<file path="src/rtl/timer_pkg.sv">
// Register map, TCR/TSR bit positions and controller states shared by the
// timer reload controller and its sub-blocks.
package timer_pkg;

    localparam logic [7:0] TDR_ADDR = 8'h00;
    localparam logic [7:0] TCR_ADDR = 8'h01;
    localparam logic [7:0] TSR_ADDR = 8'h02;

    localparam int TCR_LOAD_BIT = 7;
    localparam int TCR_DOWN_BIT = 5;
    localparam int TCR_EN_BIT   = 4;

    localparam int TSR_UNF_BIT = 1;
    localparam int TSR_OVF_BIT = 0;

    typedef enum logic [3:0] {
        ST_IDLE,
        ST_WR_TDR,
        ST_WR_LOAD,
        ST_WR_RUN,
        ST_RUN,
        ST_RD_TSR,
        ST_CLR_TSR,
        ST_WR_PAUSE,
        ST_ERROR
    } state_t;

    function automatic logic [7:0] tcr_word(input logic load, input logic en,
                                            input logic down, input logic [1:0] cks);
        logic [7:0] w;
        w = 8'h00;
        w[TCR_LOAD_BIT] = load;
        w[TCR_EN_BIT]   = en;
        w[TCR_DOWN_BIT] = down;
        w[1:0]          = cks;
        return w;
    endfunction

endpackage

</file>
<file path="src/rtl/apb_master_xfer.sv">
// Single APB transfer engine: one SETUP + ACCESS transfer per i_req pulse,
// reports done/fail, with a bounded wait for pready.
module apb_master_xfer #(
    parameter int ADDR_W  = 8,
    parameter int DATA_W  = 8,
    parameter int TIMEOUT = 16
) (
    input  logic              pclk,
    input  logic              presetn,
    input  logic              i_req,
    input  logic              i_wr,
    input  logic [ADDR_W-1:0] i_addr,
    input  logic [DATA_W-1:0] i_wdata,
    output logic              o_done,
    output logic              o_fail,
    output logic [DATA_W-1:0] o_rdata,
    output logic              o_psel,
    output logic              o_penable,
    output logic              o_pwrite,
    output logic [ADDR_W-1:0] o_paddr,
    output logic [DATA_W-1:0] o_pwdata,
    input  logic [DATA_W-1:0] i_prdata,
    input  logic              i_pready,
    input  logic              i_pslverr
);

    typedef enum logic [1:0] {X_IDLE, X_SETUP, X_ACCESS} xfer_state_t;

    localparam int          TW    = $clog2(TIMEOUT + 1);
    localparam logic [TW-1:0] TLAST = TW'(TIMEOUT - 1);

    xfer_state_t       r_state;
    xfer_state_t       w_state_next;
    logic [TW-1:0]     r_wait;
    logic              r_wr;
    logic [ADDR_W-1:0] r_addr;
    logic [DATA_W-1:0] r_wdata;
    logic              w_access;
    logic              w_timeout;

    assign w_access  = (r_state == X_ACCESS);
    assign w_timeout = w_access && !i_pready && (r_wait == TLAST);

    always_comb begin
        w_state_next = r_state;
        case (r_state)
            X_IDLE:   if (i_req) w_state_next = X_SETUP;
            X_SETUP:  w_state_next = X_ACCESS;
            X_ACCESS: if (i_pready || w_timeout) w_state_next = X_IDLE;
            default:  w_state_next = X_IDLE;
        endcase
    end

    always_ff @(posedge pclk or negedge presetn) begin
        if (!presetn) begin
            r_state <= X_IDLE;
            r_wait  <= '0;
            r_wr    <= 1'b0;
            r_addr  <= '0;
            r_wdata <= '0;
        end else begin
            r_state <= w_state_next;
            if (r_state == X_IDLE && i_req) begin
                r_wr    <= i_wr;
                r_addr  <= i_addr;
                r_wdata <= i_wdata;
            end
            // r_wait counts ACCESS cycles spent without pready
            if (w_access && !i_pready) r_wait <= r_wait + 1'b1;
            else                       r_wait <= '0;
        end
    end

    assign o_done = w_access && i_pready && !i_pslverr;
    assign o_fail = (w_access && i_pready && i_pslverr) || w_timeout;
    assign o_rdata = i_prdata;

    // Bus is driven to all-zero whenever no transfer is in progress
    assign o_psel    = (r_state != X_IDLE);
    assign o_penable = w_access;
    assign o_pwrite  = o_psel & r_wr;
    assign o_paddr   = o_psel ? r_addr  : '0;
    assign o_pwdata  = o_psel ? r_wdata : '0;

endmodule

</file>
<file path="src/rtl/timer_reload_ctrl.sv">
// Autonomous APB master that programs the 8-bit timer, services its
// period interrupts and emits one tick per serviced period.
module timer_reload_ctrl
    import timer_pkg::*;
#(
    parameter int ADDR_W  = 8,
    parameter int DATA_W  = 8,
    parameter int TIMEOUT = 16,
    parameter int CNT_W   = 16
) (
    input  logic              pclk,
    input  logic              presetn,
    input  logic              start,
    input  logic              stop,
    input  logic              auto_reload,
    input  logic [DATA_W-1:0] reload_val,
    input  logic              cfg_down,
    input  logic [1:0]        cfg_cks,
    input  logic              err_clr,
    input  logic              irq_in,
    output logic              m_psel,
    output logic              m_penable,
    output logic              m_pwrite,
    output logic [ADDR_W-1:0] m_paddr,
    output logic [DATA_W-1:0] m_pwdata,
    input  logic [DATA_W-1:0] m_prdata,
    input  logic              m_pready,
    input  logic              m_pslverr,
    output logic              busy,
    output logic              tick,
    output logic [CNT_W-1:0]  period_cnt,
    output logic              err
);

    state_t            r_state;
    state_t            w_state_next;
    logic              r_inflight;
    logic              r_stop_pend;
    logic              r_down;
    logic              r_auto;
    logic [1:0]        r_cks;
    logic [DATA_W-1:0] r_reload;
    logic              r_tick;
    logic [CNT_W-1:0]  r_cnt;
    logic              r_err;

    logic              w_xfer_state;
    logic              w_req;
    logic              w_wr;
    logic [ADDR_W-1:0] w_addr;
    logic [DATA_W-1:0] w_wdata;
    logic              w_done;
    logic              w_fail;
    logic [DATA_W-1:0] w_rdata;
    logic [DATA_W-1:0] w_flag_mask;
    logic              w_flag;
    logic              w_stop_any;
    logic              w_enter_tdr;
    logic              w_period_done;

    assign w_xfer_state = (r_state inside {ST_WR_TDR, ST_WR_LOAD, ST_WR_RUN,
                                           ST_RD_TSR, ST_CLR_TSR, ST_WR_PAUSE});
    assign w_req        = w_xfer_state && !r_inflight;
    assign w_stop_any   = stop || r_stop_pend;
    assign w_flag_mask  = r_down ? DATA_W'(1 << TSR_UNF_BIT) : DATA_W'(1 << TSR_OVF_BIT);
    assign w_flag       = |(w_rdata & w_flag_mask);
    assign w_enter_tdr  = (w_state_next == ST_WR_TDR) && (r_state != ST_WR_TDR);
    assign w_period_done = (r_state == ST_CLR_TSR) && w_done;

    always_comb begin
        w_wr    = 1'b1;
        w_addr  = '0;
        w_wdata = '0;
        case (r_state)
            ST_WR_TDR: begin
                w_addr  = ADDR_W'(TDR_ADDR);
                w_wdata = r_reload;
            end
            ST_WR_LOAD: begin
                w_addr  = ADDR_W'(TCR_ADDR);
                w_wdata = DATA_W'(tcr_word(1'b1, 1'b0, r_down, r_cks));
            end
            ST_WR_RUN: begin
                w_addr  = ADDR_W'(TCR_ADDR);
                w_wdata = DATA_W'(tcr_word(1'b0, 1'b1, r_down, r_cks));
            end
            ST_RD_TSR: begin
                w_wr   = 1'b0;
                w_addr = ADDR_W'(TSR_ADDR);
            end
            ST_CLR_TSR: begin
                w_addr = ADDR_W'(TSR_ADDR);
            end
            ST_WR_PAUSE: begin
                w_addr  = ADDR_W'(TCR_ADDR);
                w_wdata = DATA_W'(tcr_word(1'b0, 1'b0, r_down, r_cks));
            end
            default: ;
        endcase
    end

    always_comb begin
        w_state_next = r_state;
        case (r_state)
            ST_IDLE:  if (start && !stop) w_state_next = ST_WR_TDR;
            ST_RUN: begin
                if (stop)        w_state_next = ST_WR_PAUSE;
                else if (irq_in) w_state_next = ST_RD_TSR;
            end
            ST_ERROR: if (err_clr) w_state_next = ST_IDLE;
            default: begin
                // A pending stop redirects at the end of whichever transfer is running
                if (w_fail) begin
                    w_state_next = ST_ERROR;
                end else if (w_done) begin
                    if (r_state == ST_WR_PAUSE) begin
                        w_state_next = ST_IDLE;
                    end else if (w_stop_any) begin
                        w_state_next = ST_WR_PAUSE;
                    end else begin
                        case (r_state)
                            ST_WR_TDR:  w_state_next = ST_WR_LOAD;
                            ST_WR_LOAD: w_state_next = ST_WR_RUN;
                            ST_WR_RUN:  w_state_next = ST_RUN;
                            ST_RD_TSR:  w_state_next = w_flag ? ST_CLR_TSR : ST_RUN;
                            ST_CLR_TSR: w_state_next = r_auto ? ST_WR_TDR : ST_RUN;
                            default:    w_state_next = ST_IDLE;
                        endcase
                    end
                end
            end
        endcase
    end

    always_ff @(posedge pclk or negedge presetn) begin
        if (!presetn) begin
            r_state     <= ST_IDLE;
            r_inflight  <= 1'b0;
            r_stop_pend <= 1'b0;
            r_down      <= 1'b0;
            r_auto      <= 1'b0;
            r_cks       <= 2'b00;
            r_reload    <= '0;
            r_tick      <= 1'b0;
            r_cnt       <= '0;
            r_err       <= 1'b0;
        end else begin
            r_state <= w_state_next;
            if (w_done || w_fail) r_inflight <= 1'b0;
            else if (w_req)       r_inflight <= 1'b1;
            if (w_state_next inside {ST_IDLE, ST_WR_PAUSE, ST_ERROR}) r_stop_pend <= 1'b0;
            else if (stop && w_xfer_state)                            r_stop_pend <= 1'b1;
            if (r_state == ST_IDLE && w_state_next == ST_WR_TDR) r_down <= cfg_down;
            if (w_enter_tdr) begin
                r_reload <= reload_val;
                r_auto   <= auto_reload;
                r_cks    <= cfg_cks;
            end
            r_tick <= w_period_done;
            if (w_period_done) r_cnt <= r_cnt + 1'b1;
            r_err <= (w_state_next == ST_ERROR);
        end
    end

    apb_master_xfer #(
        .ADDR_W  (ADDR_W),
        .DATA_W  (DATA_W),
        .TIMEOUT (TIMEOUT)
    ) u_xfer (
        .pclk      (pclk),
        .presetn   (presetn),
        .i_req     (w_req),
        .i_wr      (w_wr),
        .i_addr    (w_addr),
        .i_wdata   (w_wdata),
        .o_done    (w_done),
        .o_fail    (w_fail),
        .o_rdata   (w_rdata),
        .o_psel    (m_psel),
        .o_penable (m_penable),
        .o_pwrite  (m_pwrite),
        .o_paddr   (m_paddr),
        .o_pwdata  (m_pwdata),
        .i_prdata  (m_prdata),
        .i_pready  (m_pready),
        .i_pslverr (m_pslverr)
    );

    assign busy       = !(r_state == ST_IDLE || r_state == ST_ERROR);
    assign tick       = r_tick;
    assign period_cnt = r_cnt;
    assign err        = r_err;

endmodule

</file>
<file path="config.mk">
export PLATFORM = asap7
export DESIGN_NAME = timer_reload_ctrl
export DESIGN_NICKNAME = d
export VERILOG_FILES = /design/src/rtl/timer_pkg.sv /design/src/rtl/apb_master_xfer.sv /design/src/rtl/timer_reload_ctrl.sv
export SDC_FILE = /design/constraint.sdc
export NUM_CORES = 1
export LEC_CHECK = 0
export ABC_CLOCK_PERIOD_IN_PS = 615
export CORE_UTILIZATION = 45
export CORNER = BC
export DETAILED_ROUTE_END_ITERATION = 12
export DONT_BUFFER_PORTS = 1
export HOLD_SLACK_MARGIN = 2.0
export PLACE_DENSITY = 0.73
export SLEW_MARGIN = 40
export SYNTH_ARGS = -nofsm -noshare
export SYNTH_HDL_FRONTEND = slang
export SYNTH_SLANG_ARGS = --single-unit
</file>
<file path="constraint.sdc">
# times in ps, capacitances in fF
create_clock -name pclk -period 615 [get_ports pclk]
set_input_delay 61.5 -clock pclk [delete_from_list [all_inputs] [get_ports pclk]]
set_output_delay 61.5 -clock pclk [all_outputs]
set_load 0.5 [all_outputs]
</file>
Word level (Yosys, flattened, before mapping). Index checks and enable logic that the tools add are counted.

Eq/ne operators: 17. Bitwise gates (word level): 2. $mul: 0. Shift operators: 0. Magnitude comparators: 0. Div/mod/pow operators: 0. Reductions and logical operators: 34. Mux-type cells: 26. Add/sub/neg operators: 2.

Operator list (number): $pmux W8 S4 (1); $mux W4 (6); $eq A4 B3 Y1 const B (5); $add A16 B1 Y16 const B (1); $mux W8 (2); $pmux W3 S5 (1); $logic_and A1 B1 Y1 (12); $pmux W4 S3 (1); $mux W3 (3); $and A8 B2 Y8 (1); $eq A4 B1 Y1 const B (2); $eq A4 B2 Y1 const B (2); $eq A4 B4 Y1 const B (2); $logic_not A4 Y1 (2); $mux W2 (4); $reduce_or A8 Y1 (1); $pmux W2 S3 (1); $reduce_bool A2 Y1 (3); $reduce_bool A6 Y1 (1); $add A5 B1 Y5 const B (1); $eq A5 B4 Y1 const B (1); $logic_not A1 Y1 (5); $logic_or A1 B1 Y1 (5); $mux W1 (5); 13 further kinds (13).

Latch bits: 0. Register bits after elaboration: 60. Memories: 0. Input port bits: 28. RAM bits: 0. Memory bits (read-only): 0. Output and inout bits: 38.

Logic depth before layout (Yosys ltp). Gate-level depths: netlist (run 1).

Depth in word-level cells: 13. Mapped depth: 11. Gate-level depth less buffers: 7.

By module. Synthesis (run 1) repeated with hierarchy kept, for this count alone.

Cells, all modules: 334. Area, all modules: 47.837 um2.

Modules (own cells, without submodules): timer_reload_ctrl (instances 1, sequential area each 13.647 um2, cells each 217, area an instance 30.064 um2); apb_master_xfer (instances 1, sequential area each 9.098 um2, cells each 117, area an instance 17.773 um2).

Worst setup path after synthesis (run 1). No wires, ideal clock.

Path type: register -> register. From: reg r_state[1]. To: reg r_cnt[15], in the netlist period_cnt[15]. Path slack: 352.5 ps. Path buffers: 1. Data required time: 599.8 ps. Stages on the path, launching flop included: 8. Arrival time: 247.4 ps. Clock period less this slack: 262.5 ps. Path through: DFFASRHQNx1 > BUFx4f > OR4x1 > OR4x2 > OR3x1 > OR3x2 > OR3x1 > XNOR2x1.

Longest elaborated chain between the ends: 2.

Ends and longest elaborated chain: start, declared (line timer_reload_ctrl.sv:35) `state_t r_state;`; start signal, assigned (line timer_reload_ctrl.sv:148) `r_state <= w_state_next;`; $eq A4 B3 Y1 (line timer_reload_ctrl.sv:68) `assign w_period_done = (r_state == ST_CLR_TSR) && w_done;`; $logic_and A1 B1 Y1 (line timer_reload_ctrl.sv:68); end signal, assigned (line timer_reload_ctrl.sv:160) `if (w_period_done) r_cnt <= r_cnt + 1'b1;`; end, declared (line timer_reload_ctrl.sv:44) `logic [CNT_W-1:0] r_cnt;`.

Every way passes these cells. A chain may end at the register's enable or synchronous reset.

Final worst setup path (run 1).
From: reg r_state[1]. To: reg r_reload[6].

Longest elaborated chain between the ends: 9. Elaborated cells between the ends (all ways): 22. Those cells by class: 10 x eq/ne; 10 x mux; 2 x reduce/logical.

Ends and longest elaborated chain: $eq A4 B3 Y1, or another cell as far along (line timer_reload_ctrl.sv:121) `case (r_state)`; $pmux W3 S5 (line timer_reload_ctrl.sv:121); $mux W3 (line timer_reload_ctrl.sv:118) `end else if (w_stop_any) begin`; $mux W3 (line timer_reload_ctrl.sv:116) `if (r_state == ST_WR_PAUSE) begin`; $mux W4 (line timer_reload_ctrl.sv:115) `end else if (w_done) begin`; $mux W4 (line timer_reload_ctrl.sv:113) `if (w_fail) begin`; $pmux W4 S3 (line timer_reload_ctrl.sv:104) `case (r_state)`; $eq A4 B1 Y1 (line timer_reload_ctrl.sv:67) `assign w_enter_tdr = (w_state_next == ST_WR_TDR) && (r_state != ST_WR_TDR);`; $logic_and A1 B1 Y1 (*) (line timer_reload_ctrl.sv:67); end signal, assigned (line timer_reload_ctrl.sv:155) `r_reload <= reload_val;`; end, declared (line timer_reload_ctrl.sv:42) `logic [DATA_W-1:0] r_reload;`.

Mark *: on every way between the ends. The rest lies on a longest branch, timed or not.

==> impl_metrics.py, run 1 <==
metrics = {
    "place": {
        "place.gp.congestion": 0.539,
        "post_dp_cell_area_sq_um": 45.2,
        "hpwl_um": 560,
        "portBuffers": 0,
    },
    "routing": {
        "dr.pass1.iters": 2,
        "drt_drc_violations_left": 0,
        "viasPerCell": 6.34,
        "wirelength_um": 725,
        "vias": 2631,
        "wire_per_inst_um": 1.75,
        "first_iter_violations": 76,
        "drtAntennaViolNets": 0,
    },
    "sta": {
        "relSlewSlack": 0.679,
        "fin_crit_ps": 334,
        "period_share": 0.543,
        "hold_viol_final": 0,
        "clock_skew_ps": 5.10,
        "maxSlewViolCount": 0,
        "rsz0062_at_grt": "no",
        "tns_ps": 0,
        "tightest_slew_ps": 103,
        "timing.fmax_mhz": 2990,
        "setup-violations-final": 0,
    },
    "setup_path": {
        "critPathKind": "flip-flop to flip-flop",
        "worstPathCellList": "INVx1, OR4x1, OA22x2, OA211x2, OR3x1, NAND3x1, AO21x1",
        "rr_startpoint": "r_state[1]",
        "slowest_stage": "DFFASRHQNx1",
        "worstPathArrival_ps": 364,
        "reg2reg_to": "r_reload[6]",
        "crit_path_end_kind": "flip-flop",
        "r2r_setup_slack_ps": 281,
        "cpPeakStageDelay_ps": 78,
        "r2r_cells": 7,
        "required_ps": 645,
        "cp_max_fo": 15,
        "startpoint_type": "flip-flop",
    },
    "power": {
        "power_leakage_nw": 21.0,
        "vdd_drop_max_uv": 2750,
        "pwr_density_cell_mw_per_mm2": 11100,
    },
    "clock_tree": {
        "clk_pin_slew_ps": 38,
        "cts_resized": 0,
        "cts-buffers-inserted": 5,
        "cts_num_sinks": 54,
        "cts_max_path_buffers": 2,
        "cts_root_buf": "BUFx2",
        "clk_latency_ps": 44,
        "cts_max_level": 2,
        "cts_tree": "done",
    },
    "layout": {
        "layout.nets": 372,
        "final_cell_mix": "DFFASRHQNx1 (54), TIEHIx1 (54), INVx1 (48)",
        "design_area_sq_um": 46.7,
        "fill_cells": 502,
        "insertedDiodeCount": 0,
        "drive_gt1_frac": 0.191,
        "syn_to_final_growth_pct": 10.7,
    },
    "logic_synthesis": {
        "ys_ff_latch": 54,
        "synthCells": 295,
        "yosys_warnings": 1,
        "syn_area_sq_um": 42.2,
        "synth_cell_types": 34,
        "synth.avg_cell_area_sq_um": 0.143,
        "async_flop_share": 1.00,
        "ys.flop_type": "DFFASRHQNx1",
        "yosysSeqAreaShare": 0.485,
    },
    "global_route": {
        "grt_usage": 0.0664,
        "grt_overflow": 0,
        "grt_pass1_vias": 2392,
        "grt_max_degree": 55,
        "grt_pass1_wl_um": 1190,
    },
    "die": {
        "ios": 66,
        "start_util": 0.464,
        "rows": 35,
        "die_area_sq_um": 136,
        "fp.coreArea_sq_um": 90.8,
        "die_x_um": 11.7,
        "die_y_um": 11.7,
    },
    "job": {
        "maxCapViolations": 0,
    },
    "run_status": {
        "status": "finished, final reports clean",
    },
    "hold_path": {
        "hp-class": "input pin to asynchronous set/reset pin",
    },
}
## per-stage QoR
step	power [mW]	cells	utilization	setup WS, ps	hold WS [ps]
3_5_place_dp	0.452	404	0.498	289	39.9
3_3_place_gp	0.448	404	0.498	293	39.4
4_1_cts	0.519	413	0.507	283	17.1
6_report	0.518	415	0.514	281	6.15
5_1_grt	0.540	415	0.514	270	4.12
2_1_floorplan	0.445	353	-	352	37.6
## Yosys cell counts (all sizes together) (7+ instances only)
cell | number | area share
INV | 49 | 0.052
OR4 | 8 | 0.020
BUF | 19 | 0.036
AO21 | 14 | 0.029
NAND2 | 13 | 0.027
AND3 | 7 | 0.015
OA21 | 9 | 0.022
AND4 | 15 | 0.036
DFFASRHQN | 54 | 0.49
AOI21 | 7 | 0.019
OR2 | 8 | 0.017
OR3 | 20 | 0.042
OAI21 | 12 | 0.033
NOR2 | 16 | 0.033
XNOR2 | 14 | 0.054
AND2 | 11 | 0.023
OA211 | 7 | 0.019
## registers in the layout, indices dropped and copies added (netlist names)
name            count
period_cnt         16
r_reload            8
u_xfer.r_wdata      8
u_xfer.r_wait       5
r_state             4
r_cks               2
u_xfer.r_addr       2
u_xfer.r_state      2
err                 1
r_auto              1
r_down              1
r_inflight          1
r_stop_pend         1
tick                1
u_xfer.r_wr         1
## worst max path at each step
| stage | start | depth (start not counted) | endpoint |
|---|---|---|---|
| detailed placement | r_state[1] | 7 | r_reload[4] |
| floorplan | r_state[1] | 7 | period_cnt[15] |
| finish | r_state[1] | 7 | r_reload[6] |
| global placement | r_state[1] | 7 | r_reload[0] |
| CTS | r_state[1] | 7 | r_reload[6] |
| global route | r_state[1] | 7 | r_reload[0] |
## layout make-up
cell class | instances | area (sq um) | share of cell area
clock inverter | 2 | 0.204 | 0.00437
tie | 60 | 2.62 | 0.0562
timing repair buffer | 3 | 0.714 | 0.0153
tap | 70 | 2.04 | 0.0437
sequential | 54 | 20.5 | 0.438
clock buffer | 6 | 0.539 | 0.0116
multi-input combinational | 171 | 17.9 | 0.384
inverter | 49 | 2.17 | 0.0465
## cells by family (layout without fill, tap and decap cells)
kind of cell / Yosys count / count (layout) / share of synthesized area
simple gates: 100 / 100 / 0.219
buf+inv: 68 / 60 / 0.0875
other cells: 2 / 60 / 0.00207
xor+xnor: 15 / 15 / 0.0574
flops: 54 / 54 / 0.485
compound gates: 56 / 56 / 0.149
## worst max-delay path, delay by kind of cell, from the launching register on
family | cells | cell delay [ps]
AO/OA/AOI/OAI | 3 | 68
flip-flops | 1 | 78
AND/OR/NAND/NOR | 3 | 138
buffers and inverters | 1 | 30
## power by group
| group | switching, mW | leakage [nW] | internal, mW |
|---|---|---|---|
| sequential | 0.0428 | 6.05 | 0.164 |
| clock | 0.0439 | 0.533 | 0.0217 |
| combinational | 0.131 | 14.4 | 0.114 |
## per-layer routing
metal	up-vias	routed length, um	track usage
M1	1001	-	-
M2	1435	287	0.158
M3	156	319	0.118
M4	39	77	0.0287
M5	0	42	0.0236
M6	0	0	0
M7	-	0	0
## repair_timing
action | 4_1_cts | 5_1_grt
endpoints found under the setup margin | 0 | 0
hold endpoints to repair | 54 | 0
setup buffers | 0 | 0
hold buffers | 1 | 0
Power figures use the tool's default switching activity.
==> run 2: changes to the inputs <==
ABC_CLOCK_PERIOD_IN_PS = 315   (was 615)
clock period = 315 ps   (was 615 ps; I/O delays follow)
==> impl_metrics.py, run 2 (same netlist as run 1, synthesis figures left out) <==
metrics = {
    "routing": {
        "vias": 2746,
        "wl_m2_um": 286,
        "dr_wl_m3_um": 335,
        "drt_drc_violations_left": 0,
        "first_iter_violations": 91,
        "wire_per_inst_um": 1.64,
        "drtAntennaViolNets": 0,
        "dr.pass1.iters": 4,
        "wirelength_um": 725,
        "viasPerCell": 6.23,
        "wl_m4_um": 61,
    },
    "global_route": {
        "grt_pass1_wl_um": 1190,
        "grt_max_degree": 55,
        "grt_pass1_vias": 2471,
        "grt_usage": 0.0669,
        "grt_overflow": 0,
    },
    "sta": {
        "hold_viol_final": 0,
        "relSlewSlack": 0.760,
        "hold_slack_ps": 4.68,
        "clock_skew_ps": 4.62,
        "rsz0062_at_grt": "no",
        "fin_crit_ps": 290,
        "maxSlewViolCount": 0,
        "tightest_slew_ps": 76.9,
        "setup-violations-final": 0,
        "tns_ps": 0,
        "timing.fmax_mhz": 3450,
        "period_share": 0.920,
    },
    "place": {
        "post_dp_cell_area_sq_um": 45.8,
        "portBuffers": 0,
        "hpwl_um": 566,
        "place.gp.congestion": 0.538,
    },
    "layout": {
        "drive_gt1_frac": 0.248,
        "final-seq-area_sq_um": 20.5,
        "layout.nets": 398,
        "insertedDiodeCount": 0,
        "final_cell_mix": "DFFASRHQNx1 (54), TIEHIx1 (54), INVx1 (48)",
        "design_area_sq_um": 48.7,
        "syn_to_final_growth_pct": 15.6,
        "largest_reg_flops": 16,
        "final_core_util": 0.537,
        "fill_cells": 502,
        "multi_input_area_sq_um": 17.9,
    },
    "setup_path": {
        "rr_startpoint": "r_state[1]",
        "worstPathCellList": "INVx1, OR4x1, OA22x2, OA211x2, OR3x1, NAND3x1, AO21x1",
        "crit_path_end_kind": "flip-flop",
        "crit_buf_inv": 1,
        "crit_family": "simple AND/OR/NAND/NOR gates",
        "startpoint_type": "flip-flop",
        "cpPeakStageDelay_ps": 78,
        "worstPathArrival_ps": 319,
        "crit_start": "r_state[1]",
        "required_ps": 344,
        "cp_max_fo": 13,
        "slowest_stage": "DFFASRHQNx1",
        "critPathKind": "flip-flop to flip-flop",
    },
    "clock_tree": {
        "cts_root_buf": "BUFx2",
        "cts_max_path_buffers": 2,
        "clk_pin_slew_ps": 35,
        "cts_tree": "done",
        "cts_num_sinks": 54,
        "post_cts.repair.setup_buffers": 0,
        "cts-buffers-inserted": 5,
        "cts_max_level": 2,
        "clk_latency_ps": 43,
    },
    "die": {
        "die_area_sq_um": 136,
        "die_y_um": 11.7,
        "rows": 35,
        "fp.coreArea_sq_um": 90.8,
        "start_util": 0.464,
        "ios": 66,
        "die_x_um": 11.7,
    },
    "power": {
        "vdd_drop_max_uv": 5050,
        "pwr_density_cell_mw_per_mm2": 21300,
        "power_leakage_nw": 22.8,
    },
    "hold_path": {
        "min-delay-start": "cfg_cks[1]",
        "hp-class": "input pin to flip-flop",
    },
    "run_status": {
        "status": "finished, final reports clean",
    },
    "job": {
        "maxCapViolations": 0,
    },
}
==> run 2: changes by cell type in the layout (fill, tap and decap cells not counted), sizes merged <==
cell	change
INV	-1
BUF	+27
==> run 2: area by class of cell <==
type                    count  area share
clock buffers               7      0.0147
clock inverters             1     0.00209
inverters                  49      0.0446
multi-input cells         171       0.368
flip-flops and latches     54       0.420
well taps                  70      0.0419
tie cells                  60      0.0538
repair buffers             29      0.0553
==> run 2: worst register-to-register path, stage delays in order, from the launching register on <==
cell         delay (ps)
DFFASRHQNx1          78
INVx1                32
OR4x1                37
OA22x2               19
OA211x2              26
OR3x1                26
NAND3x1              36
AO21x1               22
==> run 2: what timing repair did <==
| action | 4_1_cts | 5_1_grt |
|---|---|---|
| resized for setup | 0 | 0 |
| hold endpoints to repair | 68 | 30 |
| hold buffers | 16 | 5 |
==> run 2: final timing paths <==
path,depth (start not counted),to,slack [ps]
max,7,r_reload[3],25
min,3,r_cks[1],5
max reg2reg,7,r_reload[3],25
min reg2reg,1,r_inflight,40
max in group asynchronous,5,u_xfer.r_state[0],257
min in group asynchronous,4,period_cnt[14],15
==> run 2: through the flow <==
step / power [mW] / setup WS (ps) / cells
final: 1.04 / 25.3 / 441
after global routing: 1.08 / 16.8 / 441
after CTS: 1.04 / 28.7 / 434
after detailed placement: 0.897 / 34.4 / 410
after global placement: 0.889 / 36.8 / 410
after floorplan: 0.869 / 52.5 / 353
==> run 2: routing by layer <==
metal | vias to the layer above | track usage | share of wire
M5 | 0 | 0.0266 | 0.057
M4 | 45 | 0.0228 | 0.084
M7 | - | 0 | 0
M6 | 0 | 0 | 0
M3 | 151 | 0.122 | 0.46
M2 | 1496 | 0.158 | 0.39
M1 | 1054 | - | -
==> run 2: power by group <==
| group | internal [mW] | switching [mW] |
|---|---|---|
| Combinational | 0.241 | 0.267 |
| Clock | 0.0535 | 0.0802 |
| Sequential | 0.321 | 0.0756 |
| Total | 0.616 | 0.423 |
